This design was run with a modified .lib file in place of the original IHP SG13G2 PDK's. Gate delays, capacitances and power were changed (see the excerpt below), so these are not the results of the original IHP SG13G2. The PDK's .lef, .gds and wire RC files are unchanged.

$ cat config.mk
export PLATFORM = ihp-sg13g2
export DESIGN_NAME = fp4_twiddle_gen
export DESIGN_NICKNAME = d
export VERILOG_FILES = /design/src/rtl/fp4_twiddle_gen_pkg.sv /design/src/rtl/fp4_cos_mag.sv /design/src/rtl/fp4_twiddle_gen.sv
export SDC_FILE = /design/constraint.sdc
export NUM_CORES = 1
export LEC_CHECK = 0
export BUFFER_PORTS_ARGS = -buffer_cell sg13g2_buf_2
export CAP_MARGIN = 20
export CORE_AREA = 25 25 88 91
export DETAILED_ROUTE_END_ITERATION = 16
export DIE_AREA = 0 0 113 116
export GPL_TIMING_DRIVEN = 0
export LIB_FILES = /design/modified/sg13g2_stdcell_typ_1p20V_25C.lib
export PLACE_DENSITY = 0.6
export REMOVE_ABC_BUFFERS = 1
export SYNTH_ARGS = -nofsm -noshare
export SYNTH_HDL_FRONTEND = slang
export SYNTH_SLANG_ARGS = --single-unit
$ cat constraint.sdc
create_clock -name clk -period 0.9 [get_ports clk]
set_input_delay 0.045 -clock clk [delete_from_list [all_inputs] [get_ports clk]]
set_output_delay 0.045 -clock clk [all_outputs]
set_load 0.01 [all_outputs]
$ cat src/rtl/fp4_twiddle_gen_pkg.sv
// fp4_twiddle_gen_pkg
//   Shared definitions for the FP4 (E2M1, bias 1) twiddle generator:
//   FP4 codes, the round-to-nearest magnitude thresholds, the FSM state
//   type and a helper that applies a sign bit to a magnitude.
//   No ports (package).
package fp4_twiddle_gen_pkg;

  localparam logic [3:0] FP4_ZERO     = 4'b0000;
  localparam logic [3:0] FP4_HALF     = 4'b0001;
  localparam logic [3:0] FP4_ONE      = 4'b0010;
  localparam int         FP4_SIGN_BIT = 3;

  localparam logic [2:0] MAG_ZERO = FP4_ZERO[2:0];
  localparam logic [2:0] MAG_HALF = FP4_HALF[2:0];
  localparam logic [2:0] MAG_ONE  = FP4_ONE[2:0];

  // cos(x) thresholds scaled by TW_THR_SCALE: the points where the
  // quantised magnitude moves between 1.0 / 0.5 / 0 (0.75 and 0.25).
  localparam int unsigned TW_THR_ONE   = 32'd4601;
  localparam int unsigned TW_THR_HALF  = 32'd8391;
  localparam int unsigned TW_THR_SCALE = 32'd10000;

  typedef enum logic [0:0] {
    ST_IDLE = 1'b0,
    ST_RUN  = 1'b1
  } state_t;

  // Attach a sign to a magnitude; a zero magnitude always stays +0.
  function automatic logic [3:0] fp4_signed(input logic [2:0] mag, input logic neg);
    logic [3:0] res;
    if (mag == MAG_ZERO) begin
      res = FP4_ZERO;
    end else begin
      res = {neg, mag};
    end
    return res;
  endfunction

endpackage

$ cat src/rtl/fp4_cos_mag.sv
// fp4_cos_mag
//   Combinational quantiser: returns |cos(2*pi*m/N)| rounded to the
//   nearest of {0, 0.5, 1.0} as a 3-bit E2M1 magnitude, for m in 0..N/4.
//   Ports:
//     m    in   N_LOG2-1  folded angle index (0..N/4)
//     mag  out  3         E2M1 magnitude {exp[1:0], man}
import fp4_twiddle_gen_pkg::*;

module fp4_cos_mag #(
  parameter int N_LOG2 = 3
) (
  input  logic [N_LOG2-2:0] m,
  output logic [2:0]        mag
);

  localparam int unsigned Q = 32'd1 << (N_LOG2 - 2);

  // Compare m/Q against the scaled cut points without any division.
  always_comb begin
    mag = MAG_ZERO;
    if ((32'(m) * TW_THR_SCALE) <= (TW_THR_ONE * Q)) begin
      mag = MAG_ONE;
    end else if ((32'(m) * TW_THR_SCALE) <= (TW_THR_HALF * Q)) begin
      mag = MAG_HALF;
    end else begin
      mag = MAG_ZERO;
    end
  end

endmodule

$ cat src/rtl/fp4_twiddle_gen.sv
// fp4_twiddle_gen
//   Streams stage-ordered radix-2 DIT twiddles W_N^k in FP4 E2M1 over a
//   valid/ready handshake, one full FFT per start pulse.
//   Build option: define INVERSE_EN for conjugate (IFFT) twiddles.
//   Ports:
//     clk       in   1         clock, rising edge
//     rst       in   1         synchronous active-high reset
//     start     in   1         begin one stream (ignored while running)
//     tw_ready  in   1         consumer accepts current beat
//     tw_valid  out  1         beat valid
//     tw_re     out  4         FP4 cos term
//     tw_im     out  4         FP4 -sin term (+sin with INVERSE_EN)
//     tw_stage  out  3         stage s
//     tw_bfly   out  N_LOG2-1  butterfly index j
//     tw_last   out  1         final beat of the FFT
//     busy      out  1         stream in progress
//     done      out  1         one-cycle pulse after the last beat
import fp4_twiddle_gen_pkg::*;

module fp4_twiddle_gen #(
  parameter int N_LOG2 = 3
) (
  input  logic              clk,
  input  logic              rst,
  input  logic              start,
  input  logic              tw_ready,
  output logic              tw_valid,
  output logic [3:0]        tw_re,
  output logic [3:0]        tw_im,
  output logic [2:0]        tw_stage,
  output logic [N_LOG2-2:0] tw_bfly,
  output logic              tw_last,
  output logic              busy,
  output logic              done
);

  localparam int              JW    = N_LOG2 - 1;
  localparam int unsigned     HALF  = 32'd1 << (N_LOG2 - 1);
  localparam int unsigned     Q     = 32'd1 << (N_LOG2 - 2);
  localparam logic [JW-1:0]   J_MAX = JW'(HALF - 32'd1);
  localparam logic [2:0]      S_MAX = 3'(N_LOG2 - 1);

`ifdef INVERSE_EN
  localparam logic IM_NEG = 1'b0;
`else
  localparam logic IM_NEG = 1'b1;
`endif

  state_t          state_r, state_s;
  logic [2:0]      s_r, s_s;
  logic [JW-1:0]   j_r, j_s;
  logic [JW-1:0]   k_s, cos_m_s, sin_m_s;
  logic            k_gt_q_s;
  logic [2:0]      cos_mag_s, sin_mag_s;
  logic            hs_s;
  logic            valid_s, last_s, done_s;
  logic [3:0]      re_s, im_s;

  assign hs_s = tw_valid & tw_ready;

  // FSM state and s/j counters.
  always_ff @(posedge clk) begin
    if (rst) begin
      state_r <= ST_IDLE;
      s_r     <= 3'd0;
      j_r     <= '0;
    end else begin
      state_r <= state_s;
      s_r     <= s_s;
      j_r     <= j_s;
    end
  end

  // Next state: start only matters in IDLE; the last handshake returns to IDLE.
  always_comb begin
    state_s = state_r;
    case (state_r)
      ST_IDLE: begin
        if (start) state_s = ST_RUN;
        else       state_s = ST_IDLE;
      end
      ST_RUN: begin
        if (hs_s && tw_last) state_s = ST_IDLE;
        else                 state_s = ST_RUN;
      end
      default: state_s = ST_IDLE;
    endcase
  end

  // Advance (s, j) on each handshake; wrap to (0, 0) after the last beat.
  always_comb begin
    s_s = s_r;
    j_s = j_r;
    if (state_r == ST_RUN && hs_s) begin
      if (tw_last) begin
        s_s = 3'd0;
        j_s = '0;
      end else if (j_r == J_MAX) begin
        s_s = s_r + 3'd1;
        j_s = '0;
      end else begin
        j_s = j_r + JW'(1);
      end
    end else begin
      s_s = s_r;
      j_s = j_r;
    end
  end

  // Twiddle exponent and quadrant folding for the upcoming beat.
  // k = (j & (2^s-1)) << (N_LOG2-1-s); angles past Q are mirrored about N/4.
  always_comb begin
    k_s      = JW'((32'(j_s) & ((32'd1 << s_s) - 32'd1)) << (32'(N_LOG2 - 1) - 32'(s_s)));
    k_gt_q_s = (32'(k_s) > Q);
    if (k_gt_q_s) begin
      cos_m_s = JW'(HALF - 32'(k_s));
      sin_m_s = JW'(32'(k_s) - Q);
    end else begin
      cos_m_s = k_s;
      sin_m_s = JW'(Q - 32'(k_s));
    end
  end

  fp4_cos_mag #(.N_LOG2(N_LOG2)) u_cos_mag (
    .m   (cos_m_s),
    .mag (cos_mag_s)
  );

  fp4_cos_mag #(.N_LOG2(N_LOG2)) u_sin_mag (
    .m   (sin_m_s),
    .mag (sin_mag_s)
  );

  // Output values for the next cycle; data is zeroed whenever not streaming.
  always_comb begin
    valid_s = (state_s == ST_RUN);
    last_s  = valid_s && (s_s == S_MAX) && (j_s == J_MAX);
    done_s  = (state_r == ST_RUN) && hs_s && tw_last;
    if (valid_s) begin
      re_s = fp4_signed(cos_mag_s, k_gt_q_s);
      im_s = fp4_signed(sin_mag_s, IM_NEG);
    end else begin
      re_s = FP4_ZERO;
      im_s = FP4_ZERO;
    end
  end

  // Output registers.
  always_ff @(posedge clk) begin
    if (rst) begin
      tw_valid <= 1'b0;
      tw_re    <= FP4_ZERO;
      tw_im    <= FP4_ZERO;
      tw_stage <= 3'd0;
      tw_bfly  <= '0;
      tw_last  <= 1'b0;
      busy     <= 1'b0;
      done     <= 1'b0;
    end else begin
      tw_valid <= valid_s;
      tw_re    <= re_s;
      tw_im    <= im_s;
      tw_stage <= s_s;
      tw_bfly  <= j_s;
      tw_last  <= last_s;
      busy     <= valid_s;
      done     <= done_s;
    end
  end

endmodule
$ cat ihp-sg13g2_excerpts/config.mk
# From ihp-sg13g2/config.mk (excerpt)
# The design's config.mk overrides what is set with ?=.
export DONT_USE_CELLS += \
sg13g2_lgcp_1 \
sg13g2_sighold \
sg13g2_slgcp_1 \
sg13g2_dfrbp_2
export IO_PLACER_V ?= Metal2
export IO_PLACER_H ?= Metal3
export CORE_MARGIN ?= 17.5
export PLACE_DENSITY ?= 0.65
export MIN_ROUTING_LAYER    ?= Metal2
export MAX_ROUTING_LAYER    ?= Metal5
$ cat ihp-sg13g2_excerpts/tech.lef
# From ihp-sg13g2/lef/sg13g2_tech.lef (excerpt)
LAYER Metal1
  TYPE ROUTING ;
  DIRECTION HORIZONTAL ;
  PITCH 0.42 ;
  WIDTH 0.16 ;
END Metal1
LAYER Metal2
  TYPE ROUTING ;
  DIRECTION VERTICAL ;
  PITCH 0.48 ;
  WIDTH 0.20 ;
END Metal2
LAYER Metal3
  TYPE ROUTING ;
  DIRECTION HORIZONTAL ;
  PITCH 0.42 ;
  WIDTH 0.20 ;
END Metal3
LAYER Metal4
  TYPE ROUTING ;
  DIRECTION VERTICAL ;
  PITCH 0.48 ;
  WIDTH 0.20 ;
END Metal4
LAYER Metal5
  TYPE ROUTING ;
  DIRECTION HORIZONTAL ;
  PITCH 0.42 ;
  WIDTH 0.20 ;
END Metal5
# From ihp-sg13g2/lef/sg13g2_stdcell.lef (excerpt)
SITE CoreSite
  CLASS CORE ;
  SIZE 0.48 BY 3.78 ;
END CoreSite
$ cat ihp-sg13g2_excerpts/setRC.tcl
# From ihp-sg13g2/setRC.tcl (excerpt)
# kohm/um and pF/um, for estimates until the routed wires are extracted.
set_layer_rc -layer Metal2 -resistance 2.53519E-03 -capacitance 1.69121E-04
set_layer_rc -layer Metal3 -resistance 1.54329E-03 -capacitance 1.82832E-04
set_layer_rc -layer Metal4 -resistance 6.31424E-04 -capacitance 1.66454E-04
set_layer_rc -layer Metal5 -resistance 6.84051E-04 -capacitance 8.57431E-05
set_wire_rc -signal -resistance 2.07259E-03 -capacitance 1.73072E-04
set_wire_rc -clock -resistance 2.48603E-03 -capacitance 1.44812E-04
$ cat ihp-sg13g2_excerpts/modified/cells.lib
/* Modified .lib (not the original IHP SG13G2 values) */
/* Excerpt of the modified library that the flow read. Cells: for some kinds of gate, the type with
   the most total area after synthesis of the first run. Some cells of the worst setup path after
   synthesis of the first run are included. Delay tables are given for some arcs of that path, cut
   to the rows and columns near its slews and loads. Where several tables fit an arc's edges, the
   slowest sets its delay; tables that set no delay on this path are left out. Further tables are
   examples, with their first few index points only. Other cells, attributes and tables are omitted.
   */
/* /design/modified/sg13g2_stdcell_typ_1p20V_25C.lib (modified) */
library (sg13g2_stdcell_typ_1p20V_25C) {
  delay_model : table_lookup;
  capacitive_load_unit (1,pf);
  leakage_power_unit : "1pW";
  time_unit : "1ns";
  voltage_unit : "1V";
  input_threshold_pct_fall : 50;
  input_threshold_pct_rise : 50;
  nom_voltage : 1.2;
  output_threshold_pct_fall : 50;
  output_threshold_pct_rise : 50;
  slew_lower_threshold_pct_fall : 20;
  slew_lower_threshold_pct_rise : 20;
  slew_upper_threshold_pct_fall : 80;
  slew_upper_threshold_pct_rise : 80;
  power_lut_template (POWER_7x7ds1) {
    variable_1 : input_transition_time;
    variable_2 : total_output_net_capacitance;
  }
  lu_table_template (TIMING_DELAY_7x7ds1) {
    variable_1 : input_net_transition;
    variable_2 : total_output_net_capacitance;
  }
  power_lut_template (passive_POWER_7x1ds1) {
    variable_1 : input_transition_time;
  }
  cell (sg13g2_a21oi_1) {
    area : 9.072;
    cell_leakage_power : 48.0803;
    pin (Y) {
      direction : "output";
      function : "!((A1*A2)+B1)";
      max_capacitance : 0.3;
      internal_power () {
        related_pin : "B1";
        rise_power (POWER_7x7ds1) {
          index_1 ("0.0186, 0.0966");
          index_2 ("0.001, 0.0234, 0.039");
          values ( \
            "0.00262369, 0.00314717, 0.00309888", \
            "0.00255414, 0.00285601, 0.0029122" \
          );
        }
      }
    }
    pin (A1) {
      direction : "input";
      capacitance : 0.00247141;
      rise_capacitance : 0.00244845;
      fall_capacitance : 0.00249437;
    }
    pin (A2) {
      direction : "input";
      capacitance : 0.00250058;
      rise_capacitance : 0.00253857;
      fall_capacitance : 0.00246259;
    }
    pin (B1) {
      direction : "input";
      capacitance : 0.0023602;
      rise_capacitance : 0.00241802;
      fall_capacitance : 0.00230239;
    }
  }
  cell (sg13g2_a221oi_1) {
    area : 14.5152;
    pin (Y) {
      direction : "output";
      function : "!((A1*A2)+(B1*B2)+C1)";
      max_capacitance : 0.3;
      timing () {
        related_pin : "A1";
        timing_sense : negative_unate;
        timing_type : combinational;
        when : "(A2 * B1 * !B2 * !C1)";
        cell_rise (TIMING_DELAY_7x7ds1) {
          index_1 ("0.0186, 0.0966");
          index_2 ("0.001, 0.0234");
          values ( \
            "0.133487, 0.384188", \
            "0.168921, 0.42225" \
          );
        }
      }
    }
    pin (A1) {
      direction : "input";
      capacitance : 0.00243257;
      rise_capacitance : 0.00241182;
      fall_capacitance : 0.00245332;
    }
    pin (A2) {
      direction : "input";
      capacitance : 0.00246203;
      rise_capacitance : 0.00250162;
      fall_capacitance : 0.00242244;
    }
    pin (B1) {
      direction : "input";
      capacitance : 0.00239811;
      rise_capacitance : 0.00239129;
      fall_capacitance : 0.00240494;
    }
    pin (B2) {
      direction : "input";
      capacitance : 0.00247688;
      rise_capacitance : 0.0025299;
      fall_capacitance : 0.00242387;
    }
    pin (C1) {
      direction : "input";
      capacitance : 0.00234184;
      rise_capacitance : 0.00240536;
      fall_capacitance : 0.00227831;
    }
  }
  cell (sg13g2_and4_2) {
    area : 16.3296;
    cell_leakage_power : 111.307;
    pin (X) {
      direction : "output";
      function : "(A*B*C*D)";
      max_capacitance : 0.6;
      timing () {
        related_pin : "A";
        timing_sense : positive_unate;
        timing_type : combinational;
        cell_rise (TIMING_DELAY_7x7ds1) {
          index_1 ("0.0186, 0.0966");
          index_2 ("0.001, 0.0468");
          values ( \
            "0.0953209, 0.161991", \
            "0.116731, 0.183547" \
          );
        }
      }
    }
    pin (A) {
      direction : "input";
      capacitance : 0.00189894;
      rise_capacitance : 0.00189196;
      fall_capacitance : 0.00190592;
    }
    pin (B) {
      direction : "input";
      capacitance : 0.00199406;
      rise_capacitance : 0.00202538;
      fall_capacitance : 0.00196276;
    }
    pin (C) {
      direction : "input";
      capacitance : 0.00199231;
      rise_capacitance : 0.00203103;
      fall_capacitance : 0.00195359;
    }
    pin (D) {
      direction : "input";
      capacitance : 0.00199768;
      rise_capacitance : 0.00204393;
      fall_capacitance : 0.00195143;
    }
  }
  cell (sg13g2_buf_1) {
    area : 7.2576;
    cell_leakage_power : 61.7775;
    pin (X) {
      direction : "output";
      function : "A";
      max_capacitance : 0.3;
      timing () {
        related_pin : "A";
        timing_sense : positive_unate;
        timing_type : combinational;
        cell_rise (TIMING_DELAY_7x7ds1) {
          index_1 ("0.0186, 0.0966, 0.174");
          index_2 ("0.001, 0.0234, 0.039");
          values ( \
            "0.0397607, 0.092252, 0.127113", \
            "0.0663794, 0.119382, 0.1543", \
            "0.0830304, 0.136623, 0.171474" \
          );
        }
      }
    }
    pin (A) {
      direction : "input";
      capacitance : 0.00187861;
      rise_capacitance : 0.00190297;
      fall_capacitance : 0.00185426;
    }
  }
  cell (sg13g2_dfrbpq_1) {
    area : 48.9888;
    cell_leakage_power : 193.996;
    pin (Q) {
      direction : "output";
      function : "IQ";
      max_capacitance : 0.3;
      timing () {
        related_pin : "CLK";
        timing_sense : non_unate;
        timing_type : rising_edge;
        cell_rise (TIMING_DELAY_7x7ds1) {
          index_1 ("0.0186, 0.0966");
          index_2 ("0.001, 0.0234, 0.039");
          values ( \
            "0.142244, 0.201616, 0.241034", \
            "0.176434, 0.236329, 0.275852" \
          );
        }
      }
    }
    pin (CLK) {
      direction : "input";
      capacitance : 0.00202187;
      rise_capacitance : 0.00216763;
      fall_capacitance : 0.00185181;
      internal_power () {
        rise_power (passive_POWER_7x1ds1) {
          index_1 ("0.0186, 0.0966, 0.174");
          values ( \
            "0.0086165, 0.00831519, 0.00833578" \
          );
        }
      }
    }
    pin (D) {
      direction : "input";
      capacitance : 0.00103632;
      rise_capacitance : 0.00102896;
      fall_capacitance : 0.0010437;
    }
    pin (RESET_B) {
      direction : "input";
      capacitance : 0.00371326;
      rise_capacitance : 0.00372051;
      fall_capacitance : 0.00370722;
    }
    ff (IQ,IQN) {
      clear : "RESET_B'";
      clocked_on : "CLK";
      next_state : "D";
    }
  }
  cell (sg13g2_inv_1) {
    area : 5.4432;
    pin (Y) {
      direction : "output";
      function : "!(A)";
      max_capacitance : 0.3;
      timing () {
        related_pin : "A";
        timing_sense : negative_unate;
        timing_type : combinational;
        cell_fall (TIMING_DELAY_7x7ds1) {
          index_1 ("0.0186, 0.0966");
          index_2 ("0.001, 0.0234, 0.039");
          values ( \
            "0.0224687, 0.0815275, 0.120467", \
            "0.0448431, 0.13317, 0.175695" \
          );
        }
      }
    }
    pin (A) {
      direction : "input";
      capacitance : 0.00192119;
      rise_capacitance : 0.00195586;
      fall_capacitance : 0.00188653;
    }
  }
  cell (sg13g2_inv_8) {
    area : 18.144;
    cell_leakage_power : 307.32;
    pin (Y) {
      direction : "output";
      function : "!(A)";
      max_capacitance : 2.4;
    }
    pin (A) {
      direction : "input";
      capacitance : 0.015042;
      rise_capacitance : 0.0153109;
      fall_capacitance : 0.014773;
    }
  }
  cell (sg13g2_mux2_1) {
    area : 18.144;
    cell_leakage_power : 165.047;
    pin (X) {
      direction : "output";
      function : "(!S*A0)+(S*A1)";
      max_capacitance : 0.3;
      timing () {
        related_pin : "A0";
        timing_sense : positive_unate;
        timing_type : combinational;
        cell_rise (TIMING_DELAY_7x7ds1) {
          index_1 ("0.0186, 0.0966, 0.174");
          index_2 ("0.001, 0.0234, 0.039");
          values ( \
            "0.0676534, 0.128128, 0.16614", \
            "0.0980647, 0.158824, 0.196918", \
            "0.118759, 0.180283, 0.2185" \
          );
        }
      }
    }
    pin (A0) {
      direction : "input";
      capacitance : 0.00183516;
      rise_capacitance : 0.00186319;
      fall_capacitance : 0.00180713;
    }
    pin (A1) {
      direction : "input";
      capacitance : 0.00190384;
      rise_capacitance : 0.00193175;
      fall_capacitance : 0.00187593;
    }
    pin (S) {
      direction : "input";
      capacitance : 0.0033332;
      rise_capacitance : 0.00336375;
      fall_capacitance : 0.00330266;
    }
  }
  cell (sg13g2_nand2_1) {
    area : 7.2576;
    cell_leakage_power : 53.6221;
    pin (Y) {
      direction : "output";
      function : "!(A*B)";
      max_capacitance : 0.3;
    }
    pin (A) {
      direction : "input";
      capacitance : 0.00239532;
      rise_capacitance : 0.00242994;
      fall_capacitance : 0.0023607;
    }
    pin (B) {
      direction : "input";
      capacitance : 0.00247184;
      rise_capacitance : 0.0025697;
      fall_capacitance : 0.00237397;
    }
  }
  cell (sg13g2_nand3b_1) {
    area : 12.7008;
    pin (Y) {
      direction : "output";
      function : "!(!A_N*B*C)";
      max_capacitance : 0.3;
      timing () {
        related_pin : "B";
        timing_sense : negative_unate;
        timing_type : combinational;
        cell_fall (TIMING_DELAY_7x7ds1) {
          index_1 ("0.0966, 0.174, 0.3294");
          index_2 ("0.001, 0.0234");
          values ( \
            "0.0664429, 0.18527", \
            "0.080373, 0.210773", \
            "0.0994553, 0.25479" \
          );
        }
      }
    }
    pin (A_N) {
      direction : "input";
      capacitance : 0.00184472;
      rise_capacitance : 0.00186959;
      fall_capacitance : 0.00181985;
    }
    pin (B) {
      direction : "input";
      capacitance : 0.00246766;
      rise_capacitance : 0.0025554;
      fall_capacitance : 0.00237993;
    }
    pin (C) {
      direction : "input";
      capacitance : 0.00248157;
      rise_capacitance : 0.00258225;
      fall_capacitance : 0.00238088;
    }
  }
  cell (sg13g2_nor2_1) {
    area : 7.2576;
    cell_leakage_power : 33.9986;
    pin (Y) {
      direction : "output";
      function : "!(A+B)";
      max_capacitance : 0.3;
      internal_power () {
        related_pin : "B";
        rise_power (POWER_7x7ds1) {
          index_1 ("0.0186, 0.0966");
          index_2 ("0.001, 0.0234, 0.039");
          values ( \
            "0.00161027, 0.00191146, 0.00191327", \
            "0.00155014, 0.00172886, 0.00175447" \
          );
        }
      }
    }
    pin (A) {
      direction : "input";
      capacitance : 0.00231092;
      rise_capacitance : 0.00228926;
      fall_capacitance : 0.00233258;
    }
    pin (B) {
      direction : "input";
      capacitance : 0.00221849;
      rise_capacitance : 0.00227451;
      fall_capacitance : 0.00216246;
    }
  }
  cell (sg13g2_nor3_1) {
    area : 9.072;
    pin (Y) {
      direction : "output";
      function : "!(A+B+C)";
      max_capacitance : 0.3;
      timing () {
        related_pin : "B";
        timing_sense : negative_unate;
        timing_type : combinational;
        cell_rise (TIMING_DELAY_7x7ds1) {
          index_1 ("0.0966, 0.174");
          index_2 ("0.001, 0.0234, 0.039");
          values ( \
            "0.109991, 0.340739, 0.49707", \
            "0.128162, 0.370652, 0.527074" \
          );
        }
      }
    }
    pin (A) {
      direction : "input";
      capacitance : 0.00228834;
      rise_capacitance : 0.0022573;
      fall_capacitance : 0.00231938;
    }
    pin (B) {
      direction : "input";
      capacitance : 0.00229692;
      rise_capacitance : 0.00228961;
      fall_capacitance : 0.00230423;
    }
    pin (C) {
      direction : "input";
      capacitance : 0.00220306;
      rise_capacitance : 0.0022619;
      fall_capacitance : 0.00214422;
    }
  }
  cell (sg13g2_or2_1) {
    area : 9.072;
    cell_leakage_power : 78.1286;
    pin (X) {
      direction : "output";
      function : "(A+B)";
      max_capacitance : 0.3;
      timing () {
        related_pin : "A";
        timing_sense : positive_unate;
        timing_type : combinational;
        cell_rise (TIMING_DELAY_7x7ds1) {
          index_1 ("0.0186, 0.0966");
          index_2 ("0.001, 0.0234");
          values ( \
            "0.0580577, 0.126011", \
            "0.0963363, 0.164829" \
          );
        }
      }
    }
    pin (A) {
      direction : "input";
      capacitance : 0.00239469;
      rise_capacitance : 0.00238552;
      fall_capacitance : 0.00240384;
    }
    pin (B) {
      direction : "input";
      capacitance : 0.00222821;
      rise_capacitance : 0.00227849;
      fall_capacitance : 0.00217791;
    }
  }
  cell (sg13g2_tiehi) {
    area : 7.2576;
    cell_leakage_power : 34.8397;
    pin (L_HI) {
      direction : "output";
      function : "1";
    }
  }
  cell (sg13g2_xnor2_1) {
    area : 14.5152;
    cell_leakage_power : 122.703;
    pin (Y) {
      direction : "output";
      function : "!(A^B)";
      max_capacitance : 0.3;
      timing () {
        related_pin : "A";
        timing_sense : non_unate;
        timing_type : combinational;
        cell_rise (TIMING_DELAY_7x7ds1) {
          index_1 ("0.0186, 0.0966, 0.174");
          index_2 ("0.001, 0.0234, 0.039");
          values ( \
            "0.070171, 0.240475, 0.356488", \
            "0.1057, 0.281972, 0.398454", \
            "0.127771, 0.317813, 0.435301" \
          );
        }
      }
    }
    pin (A) {
      direction : "input";
      capacitance : 0.00371038;
      rise_capacitance : 0.00373229;
      fall_capacitance : 0.00368848;
    }
    pin (B) {
      direction : "input";
      capacitance : 0.00335828;
      rise_capacitance : 0.00337234;
      fall_capacitance : 0.00334423;
    }
  }
}
# results with the modified .lib
; ---- Word-level counts from Yosys, hierarchy flattened
; Index checks and enable logic that the tools add are counted.
[classes]
n_addsub = 7
mul = 2
magnitude_cmp = 5
eq_ne = 3
n_shift = 2
mux = 16
bitwise_logic = 4
reduce_logical = 10
[op_table]
columns = cell, count
row1 = 2-bit by 32-bit AND with 32-bit output, 1
row2 = 16-bit by 14-bit less-or-equal comparator with 1-bit output (second input constant), 2
row3 = 16-bit by 15-bit less-or-equal comparator with 1-bit output (second input constant), 2
row4 = 1-bit by 3-bit left shift with 32-bit output (first input constant), 1
row5 = 32-bit by 32-bit left shift with 2-bit output, 1
row6 = 32-bit by 1-bit subtractor with 32-bit output (second input constant), 1
row7 = 2-bit by 10-bit multiplier with 12-bit output (second input constant), 2
row8 = 3-bit 2-to-1 mux, 5
row9 = 2-bit 2-to-1 mux, 5
row10 = 3-bit logical NOT, 2
row11 = 3-bit OR reduction, 2
row12 = 1-bit logical AND, 5
row13 = 2-bit == test (second input constant), 2
row14 = 1-bit 2-to-1 mux, 4
row15 = 4-bit 2-to-1 mux, 1
row16 = 2-bit by 3-bit subtractor with 4-bit output (first input constant), 1
row17 = 3-bit by 1-bit adder with 3-bit output (second input constant), 1
row18 = 3-bit by 2-bit == test with 1-bit output (second input constant), 1
row19 = 2-bit by 1-bit adder with 2-bit output (second input constant), 1
row20 = 2-bit > comparator (second input constant), 1
row21 = 1-bit NOT, 2
row22 = 1-bit case mux with 2 select lines, 1
row23 = 2-bit OR reduction, 1
row24 = 1-bit by 2-bit subtractor with 2-bit output (first input constant), 1
row25 = 3 further kinds, 3
[word_totals]
ff_bits = 16
in_bits = 4
output_inout_bits = 17
elab_cells = 57

; ---- Depth between registers and ports, before layout
; Gate-level depths: netlist of the first run.
[logic_depth]
depth_word = 16
ltp_mapped = 4
depth_no_buf = 4

; ---- Modules after synthesis
; A second synthesis of the first run with hierarchy kept.
[unflattened]
hier_cells = 83
hier_area_um2 = 1437.0
[modules_own_cells]
columns = module, n_inst, cells_each, area_per_inst_um2, seq_area_each_um2
row1 = fp4_twiddle_gen, 1, 75, 1368.0, 783.8
row2 = fp4_cos_mag, 2, 4, 34.5, 0.0

; ---- Worst setup path before layout of the first run
; Ideal clock, no wire load.
[synth_timing]
path_kind = reg2reg
from = reg, netlist name busy
to = reg tw_last
setup_time_ns = 0.120
arrival_time_ns = 0.697
required_time_ns = 0.780
setup_slack_ns = 0.082
path_stages_with_launch = 5
path_buffers = 0
period_less_slack_ns = 0.818
cell_sequence = dfrbpq_1 > inv_1 > a221oi_1 > nand3b_1 > nor3_1
[synth_rtl]
columns = item, line_no
row1 = to (signal assigned), fp4_twiddle_gen.sv:165  ; tw_last <= last_s;
row2 = to (decl), fp4_twiddle_gen.sv:32  ; output logic tw_last,

; ---- The excerpt's cells in the synthesized netlist of the first run
[synth_cell_usage]
columns = cell_type, count, area_um2
row1 = dfrbpq_1, 14, 685.8
row2 = nor2_1, 7, 50.8
row3 = a21oi_1, 5, 45.4
row4 = nand2_1, 5, 36.3
row5 = a221oi_1, 2, 29.0
row6 = xnor2_1, 2, 29.0
row7 = nor3_1, 3, 27.2
row8 = buf_1, 3, 21.8
row9 = inv_8, 1, 18.1
row10 = mux2_1, 1, 18.1
row11 = or2_1, 2, 18.1
row12 = and4_2, 1, 16.3
row13 = inv_1, 3, 16.3
row14 = nand3b_1, 1, 12.7
row15 = tiehi, 1, 7.3
row16 = types not in the excerpt (11), 14, 148.7
row17 = all cells, 65, 1181.1

; ---- Slew, load and delay along the worst setup path after synthesis of the first run
; Ideal clock, no wire load.
[synth_launch]
path_kind = reg2reg
launch_clk_at_ns = 0.0000
[synth_path_arcs]
columns = cell_type, pins, edges, in_slew_ns, fanout, load_cap_pF, cell_delay_ns, out_arrival_ns
row1 = dfrbpq_1, CLK to Q, rise to rise, 0.0000, 7, 0.0224, 0.1908, 0.1908
row2 = inv_1, A to Y, rise to fall, 0.0905, 1, 0.0024, 0.0487, 0.2394
row3 = a221oi_1, A1 to Y, fall to rise, 0.0317, 4, 0.0076, 0.2130, 0.4525
row4 = nand3b_1, B to Y, rise to fall, 0.2053, 4, 0.0092, 0.1339, 0.5864
row5 = nor3_1, B to Y, fall to rise, 0.0997, 1, 0.0010, 0.1110, 0.6974
[synth_capture]
arrival_time_ns = 0.6974
required_time_ns = 0.7798
setup_slack_ns = 0.0825

# results with the modified .lib
==> run metrics, run 1 <==
CP delay by family, top simple AND/OR/NAND/NOR gates; chip width 113 um; Syn Std Cell Area 1180 um^2; Hold WC Path Type input port to flop; Worst R2R End tw_re[3]; nets@finish 107; synth top area cells dfrbpq_1 58%, nor2_1 4.3%, a21oi_1 3.8%, nand2_1 3.1%, a221oi_1 2.5%; Yosys top cell area share 58.1%; setup_tns 0 ns; aggregate global routing overflow 0; Place WS -0.101 ns; most frequent cells in the layout 23 x buf_2, 14 x tiehi, 13 x dfrbpq_1, 6 x nor2_1; final worst slack 0.0484 ns; synth warn 1; CTS buffer count 3; nature of the critical path endpoint flop; Vias 528; DPL Wire Length 1660 um; remaining antenna violation count 0; Hold Startpoint rst; die height 116 um; global-route wire length before repair 3310 um; max-fanout violation count 0; drt drc 0; R2R setup slack 0.05 ns; Distinct cells, synth 26; antenna cells 0; GRT Total Usage 2.36%; Req. time, crit path 0.91 ns; core area 4010 um^2; initial antenna violation count 0; root buffer cell buf_2; Least-Margin Pin Slew 0.184 ns; multi-input logic area 435 um^2; # clock sinks 14; initial core utilization 29.5%; Total Power 0.000883 W; skew final 0.00168 ns; VDD IR-drop max 0.00368 V; Max Fclk 1170 MHz; leakage power 95.6 nW; Max Root-Sink Buffers 2; Mapped Cells 65; port bufs 18; Final Critical Period 0.852 ns; Yosys top cell by area dfrbpq_1; Clk pin slew, worst setup/hold paths 0.05 ns; Critical Path Source busy; Startpoint Class flop; FF/Latch Area 688 um^2; Reg2Reg Depth 6; Crit Path Max Fanout 5; hold_buf cts 0; max-slew violations 0; initial DRC count 40; Max stage delay on crit path 0.18 ns; WP buf/inv 2; DR vias/cell 5.23; status finished, final reports clean; DR pass1 iterations 4; reg-to-reg startpoint busy; Tap Cells 0; relative slew slack 92.7%; Final Hold Violating Endpoints 0; routed wire length 2070 um; commonest non-fill, non-tap cell in the layout buf_2; critical path, cell by cell and2_2 > a221oi_1 > buf_2 > nand3b_1 > buf_2 > nor3_1; top-level port count 21; sequential area share after synthesis 58.1%; CP Data Arrival Time 0.86 ns; routed length per instance 20.5 um; # H-tree levels 1; slowest CP cell dfrbpq_2; Hold Path Depth 2; Crit Path Class flop to flop; Filler cells 258; Hold Path End tw_bfly[0]; Area growth syn-to-layout 26.9%; pin count of the biggest net entering global routing 9; synthesized flop and latch total 14; die area 13100 um^2; share of cells above drive strength 1 31.7%; Placer Congestion 0.488; worst skew pair latency 0.13 ns; final period utilization 94.6%; Max-Cap Viols 0; CTS tree done; PD cells 590 nW/um^2; Most common cell on crit path buf_2; vias in the first global route 509; Avg Cell Area, Syn 18.2 um^2; final setup violation count 0; Rows 17
## state kept, by name, indices dropped and copies added, names as in the netlist
| signal | cells |
|---|---|
| busy | 1 |
| done | 1 |
| tw_bfly | 2 |
| tw_im | 3 |
| tw_last | 1 |
| tw_re | 3 |
| tw_stage | 3 |
## layout make-up
cell class	count	area share (%)
Clock buffer	3	1.82
Tie cell	16	7.75
Timing Repair Buffer	22	13.1
Multi-Input combinational cell	42	29.1
Sequential cell	14	45.9
Inverter	4	2.42
## cells by family (layout without fill, tap and decap cells)
group           count (synthesis)  after routing  share of synthesized area, %
simple gates                   30             30                          23.5
xor+xnor                        3              3                          3.69
flops                          14             14                          58.1
other cells                     2             16                          1.23
buf+inv                         7             29                          4.76
mux                             1              1                          1.54
compound gates                  8              8                          7.22
## cells in the mapped netlist
cell type,n
a21oi_1,5
a221oi_1,2
a22oi_1,1
and2_2,1
and3_1,1
and3_2,1
and4_2,1
buf_1,3
dfrbpq_1,14
inv_1,3
inv_8,1
mux2_1,1
nand2_1,5
nand2b_1,3
nand3_1,2
nand3b_1,1
nand4_1,1
nor2_1,7
nor2b_1,1
nor3_1,3
or2_1,2
or3_2,1
tiehi,1
tielo,1
xnor2_1,2
xor2_1,1
## how the worst max path moves through the flow
stage               cells past startpoint  endpoint  slack [ns]
floorplan                               4   tw_last        0.05
global placement                        4   tw_last       -0.09
detailed placement                      4   tw_last       -0.10
CTS                                     5   tw_last       0.006
global route                            6   tw_last      -0.003
finish                                  6  tw_re[3]        0.05
## where the power goes
part	internal, W	switching, W	total [W]
registers	0.000662	0.00000516	0.000667
logic	0.0000255	0.0000329	0.0000585
clock network	0.0000581	0.0000997	0.000158
total	0.000746	0.000138	0.000883
## timing repair
| action | CTS | global route |
|---|---|---|
| endpoints found under the setup margin | 5 | 5 |
| setup buffers | 2 | 2 |
| gates resized for setup | 1 | 3 |
| pin swaps | 1 | 1 |
## per-layer routing
layer	wire (um)	global-route usage, %	vias to the layer above
Metal1	-	-	285
Metal2	1290	7.10	229
Metal3	703	2.80	14
Metal4	78	0	0
Metal5	0	0	-
## metrics by stage
| step | hold slack, ns | utilization, % | cells | cell area [um^2] |
|---|---|---|---|---|
| after floorplan | 0.0962 | - | 76 | 1260 |
| after global placement | 0.171 | 35.5 | 94 | 1420 |
| after detailed placement | 0.171 | 35.5 | 94 | 1420 |
| after CTS | 0.0253 | 36.7 | 99 | 1470 |
| after global routing | 0.0227 | 37.4 | 101 | 1500 |
| final | 0.0309 | 37.4 | 101 | 1500 |
(Power assumes the default switching activity.)
==> inputs of run 2 (changes only) <==
Settings changed: CORE_AREA 25 25 88 91 to 24 24 87 90, DIE_AREA 0 0 113 116 to 0 0 111 114.
# results with the modified .lib
==> run 2 against run 1 <==
  * Cell area grew 0.36%
  * Final cell count rose by 0.99%
  * Sequential power about the same
  * Hold slack improved by 0.0051 ns
  * Register-to-register slack hardly changed
  * Clock skew is 0.0016 ns lower
  * Critical endpoint is now tw_im[0]
  * Fmax shrank 0.42%
  * First-iteration DRC count is 25% lower
  * Global-route usage is 0.068 points higher
  * Clock power is 3% lower
  * Critical path depth did not move
  * Power down 0.38%
==> run metrics, run 2 (synthesized netlist as in run 1, its figures left out) <==
Req. time, crit path 0.92 ns (about the same); drt drc 0 (unchanged); commonest non-fill, non-tap cell in the layout buf_2; antenna cells 0 (unchanged); Max Fclk 1170 MHz (-0.42%); Clk pin slew, worst setup/hold paths 0.05 ns (about the same); PD cells 585 nW/um^2 (-0.75%); multi-input logic area 435 um^2 (unchanged); routed length on Metal4 67 um (-14%); status finished, final reports clean; remaining antenna violation count 0 (unchanged); Hold WC Path Type input port to flop; pin count of the biggest net entering global routing 9 (unchanged); hold_buf cts 0 (unchanged); Max stage delay on crit path 0.18 ns (about the same); uppermost layer routed Metal4; non-filler cells, final 102 (+0.99%); die area 12700 um^2 (-3.5%); FF/Latch Area 688 um^2 (unchanged); reg-to-reg startpoint busy; vias in the first global route 509 (unchanged); Vias 511 (-3.2%); Startpoint Class flop; die height 114 um (-1.7%); Filler cells 245 (-5.0%); initial antenna violation count 0 (unchanged); final setup violation count 0 (unchanged); initial DRC count 30 (-25%); Top Registers tw_im x3, tw_re x3, tw_stage x3; Placer Congestion 0.491 (+0.78%); chip width 111 um (-1.8%); Tap Cells 0 (unchanged); routed wire length 2070 um (about the same); port bufs 18 (unchanged); top-level port count 21 (unchanged); routed length per instance 20.3 um (-1.1%); worst skew pair latency 0.12 ns (about the same); Crit Path Class flop to flop; skew final 0.000113 ns (-0.00156 ns); setup_tns 0 ns (unchanged); DR pass1 iterations 3 (-1); root buffer cell buf_2; # H-tree levels 1 (unchanged); Area growth syn-to-layout 27.3%; share of cells above drive strength 1 30.4% (-1.3 points); Least-Margin Pin Slew 0.165 ns (-0.0186 ns); CP Data Arrival Time 0.87 ns (about the same); critical path, cell by cell and2_2 > a221oi_1 > buf_2 > nand3b_1 > buf_1 > a21oi_1; DPL Wire Length 1620 um (-2.1%); Final Cell Area 1500 um^2 (+0.36%); relative slew slack 93.4% (+0.74 points); Rows 16 (-1); final period utilization 95.0% (+0.40 points); Final Core Density 39.6% (+2.2 points); hold_ws 0.0360 ns (+0.00510 ns); DR vias/cell 5.01 (-4.2%); CTS buffer count 3 (unchanged); most frequent cells in the layout 22 x buf_2, 14 x tiehi, 13 x dfrbpq_1, 6 x nor2_1; aggregate global routing overflow 0 (unchanged); Max-Cap Viols 0 (unchanged); slowest CP cell dfrbpq_2; nature of the critical path endpoint flop; # clock sinks 14 (unchanged); Metal3 wire len 750 um (+6.7%); leakage power 86.9 nW (-9.2%); Final Critical Period 0.855 ns (+0.00361 ns); placed cells 94 (unchanged); Max Root-Sink Buffers 2 (unchanged); VDD IR-drop max 0.00167 V (-55%); max-fanout violation count 0 (unchanged); core area 3800 um^2 (-5.2%); max-slew violations 0 (unchanged); RSZ-0062 raised after global routing true; nets@finish 108 (+0.93%); GRT Total Usage 2.43% (+0.068 points); Critical Path Source busy; initial core utilization 31.1% (+1.6 points); placed cell areas 1420 um^2 (unchanged); Crit Path Max Fanout 4 (-1); WL Metal2 1250 um (-3.0%); global-route wire length before repair 3210 um (-3.0%); Hold Startpoint rst; Final Hold Violating Endpoints 0 (unchanged); CTS tree done
[run 2: changes by cell type in the layout (fill, tap and decap cells not counted), sizes merged]
cell,change
buf,+1
[run 2: critical path: cells and delay by family (launching register included)]
| family | cells | cell delay [ns] |
|---|---|---|
| buffers and inverters | 2 | 0.18 |
| DFF | 1 | 0.18 |
| and+or+nand+nor | 2 | 0.18 |
| AOI/OAI and AO/OA | 2 | 0.21 |
[run 2: timing repair]
action                     4_1_cts  5_1_grt
setup buffers                    2        3
pin swaps                        1        2
gates resized for setup          1        3
setup endpoints to repair        4        5
[run 2: routing by layer]
metal | vias to the layer above | track usage (%)
Metal3 | 9 | 3.21
Metal5 | - | 0
Metal2 | 216 | 7.06
Metal4 | 0 | 0
Metal1 | 286 | -
[run 2: layout make-up]
class / instances / share of cell area [%]
Inverter: 4 / 2.41
Timing Repair Buffer: 23 / 13.4
Clock buffer: 3 / 1.81
Sequential cell: 14 / 45.7
Multi-Input combinational cell: 42 / 29.0
Tie cell: 16 / 7.72
[run 2: path summary, 6_finish.rpt]
kind	endpoint	slack, ns	depth (start not counted)
worst max-delay path	tw_im[0]	0.04	6
worst min-delay path	tw_bfly[0]	0.04	2
worst max register to register	tw_im[0]	0.04	6
worst min register to register	done	0.31	2
[run 2: report_power, final]
part           switching (W)  internal [W]
combinational      0.0000334     0.0000259
sequential        0.00000502      0.000662
clock              0.0000955     0.0000580
total               0.000134      0.000746
[run 2: per-stage QoR]
stage          total power, W  setup slack [ns]
2_1_floorplan        0.000706            0.0535
3_3_place_gp         0.000727            -0.121
3_5_place_dp         0.000728           -0.0858
4_1_cts              0.000890           0.00344
5_1_grt              0.000921           -0.0189
6_report             0.000880            0.0448
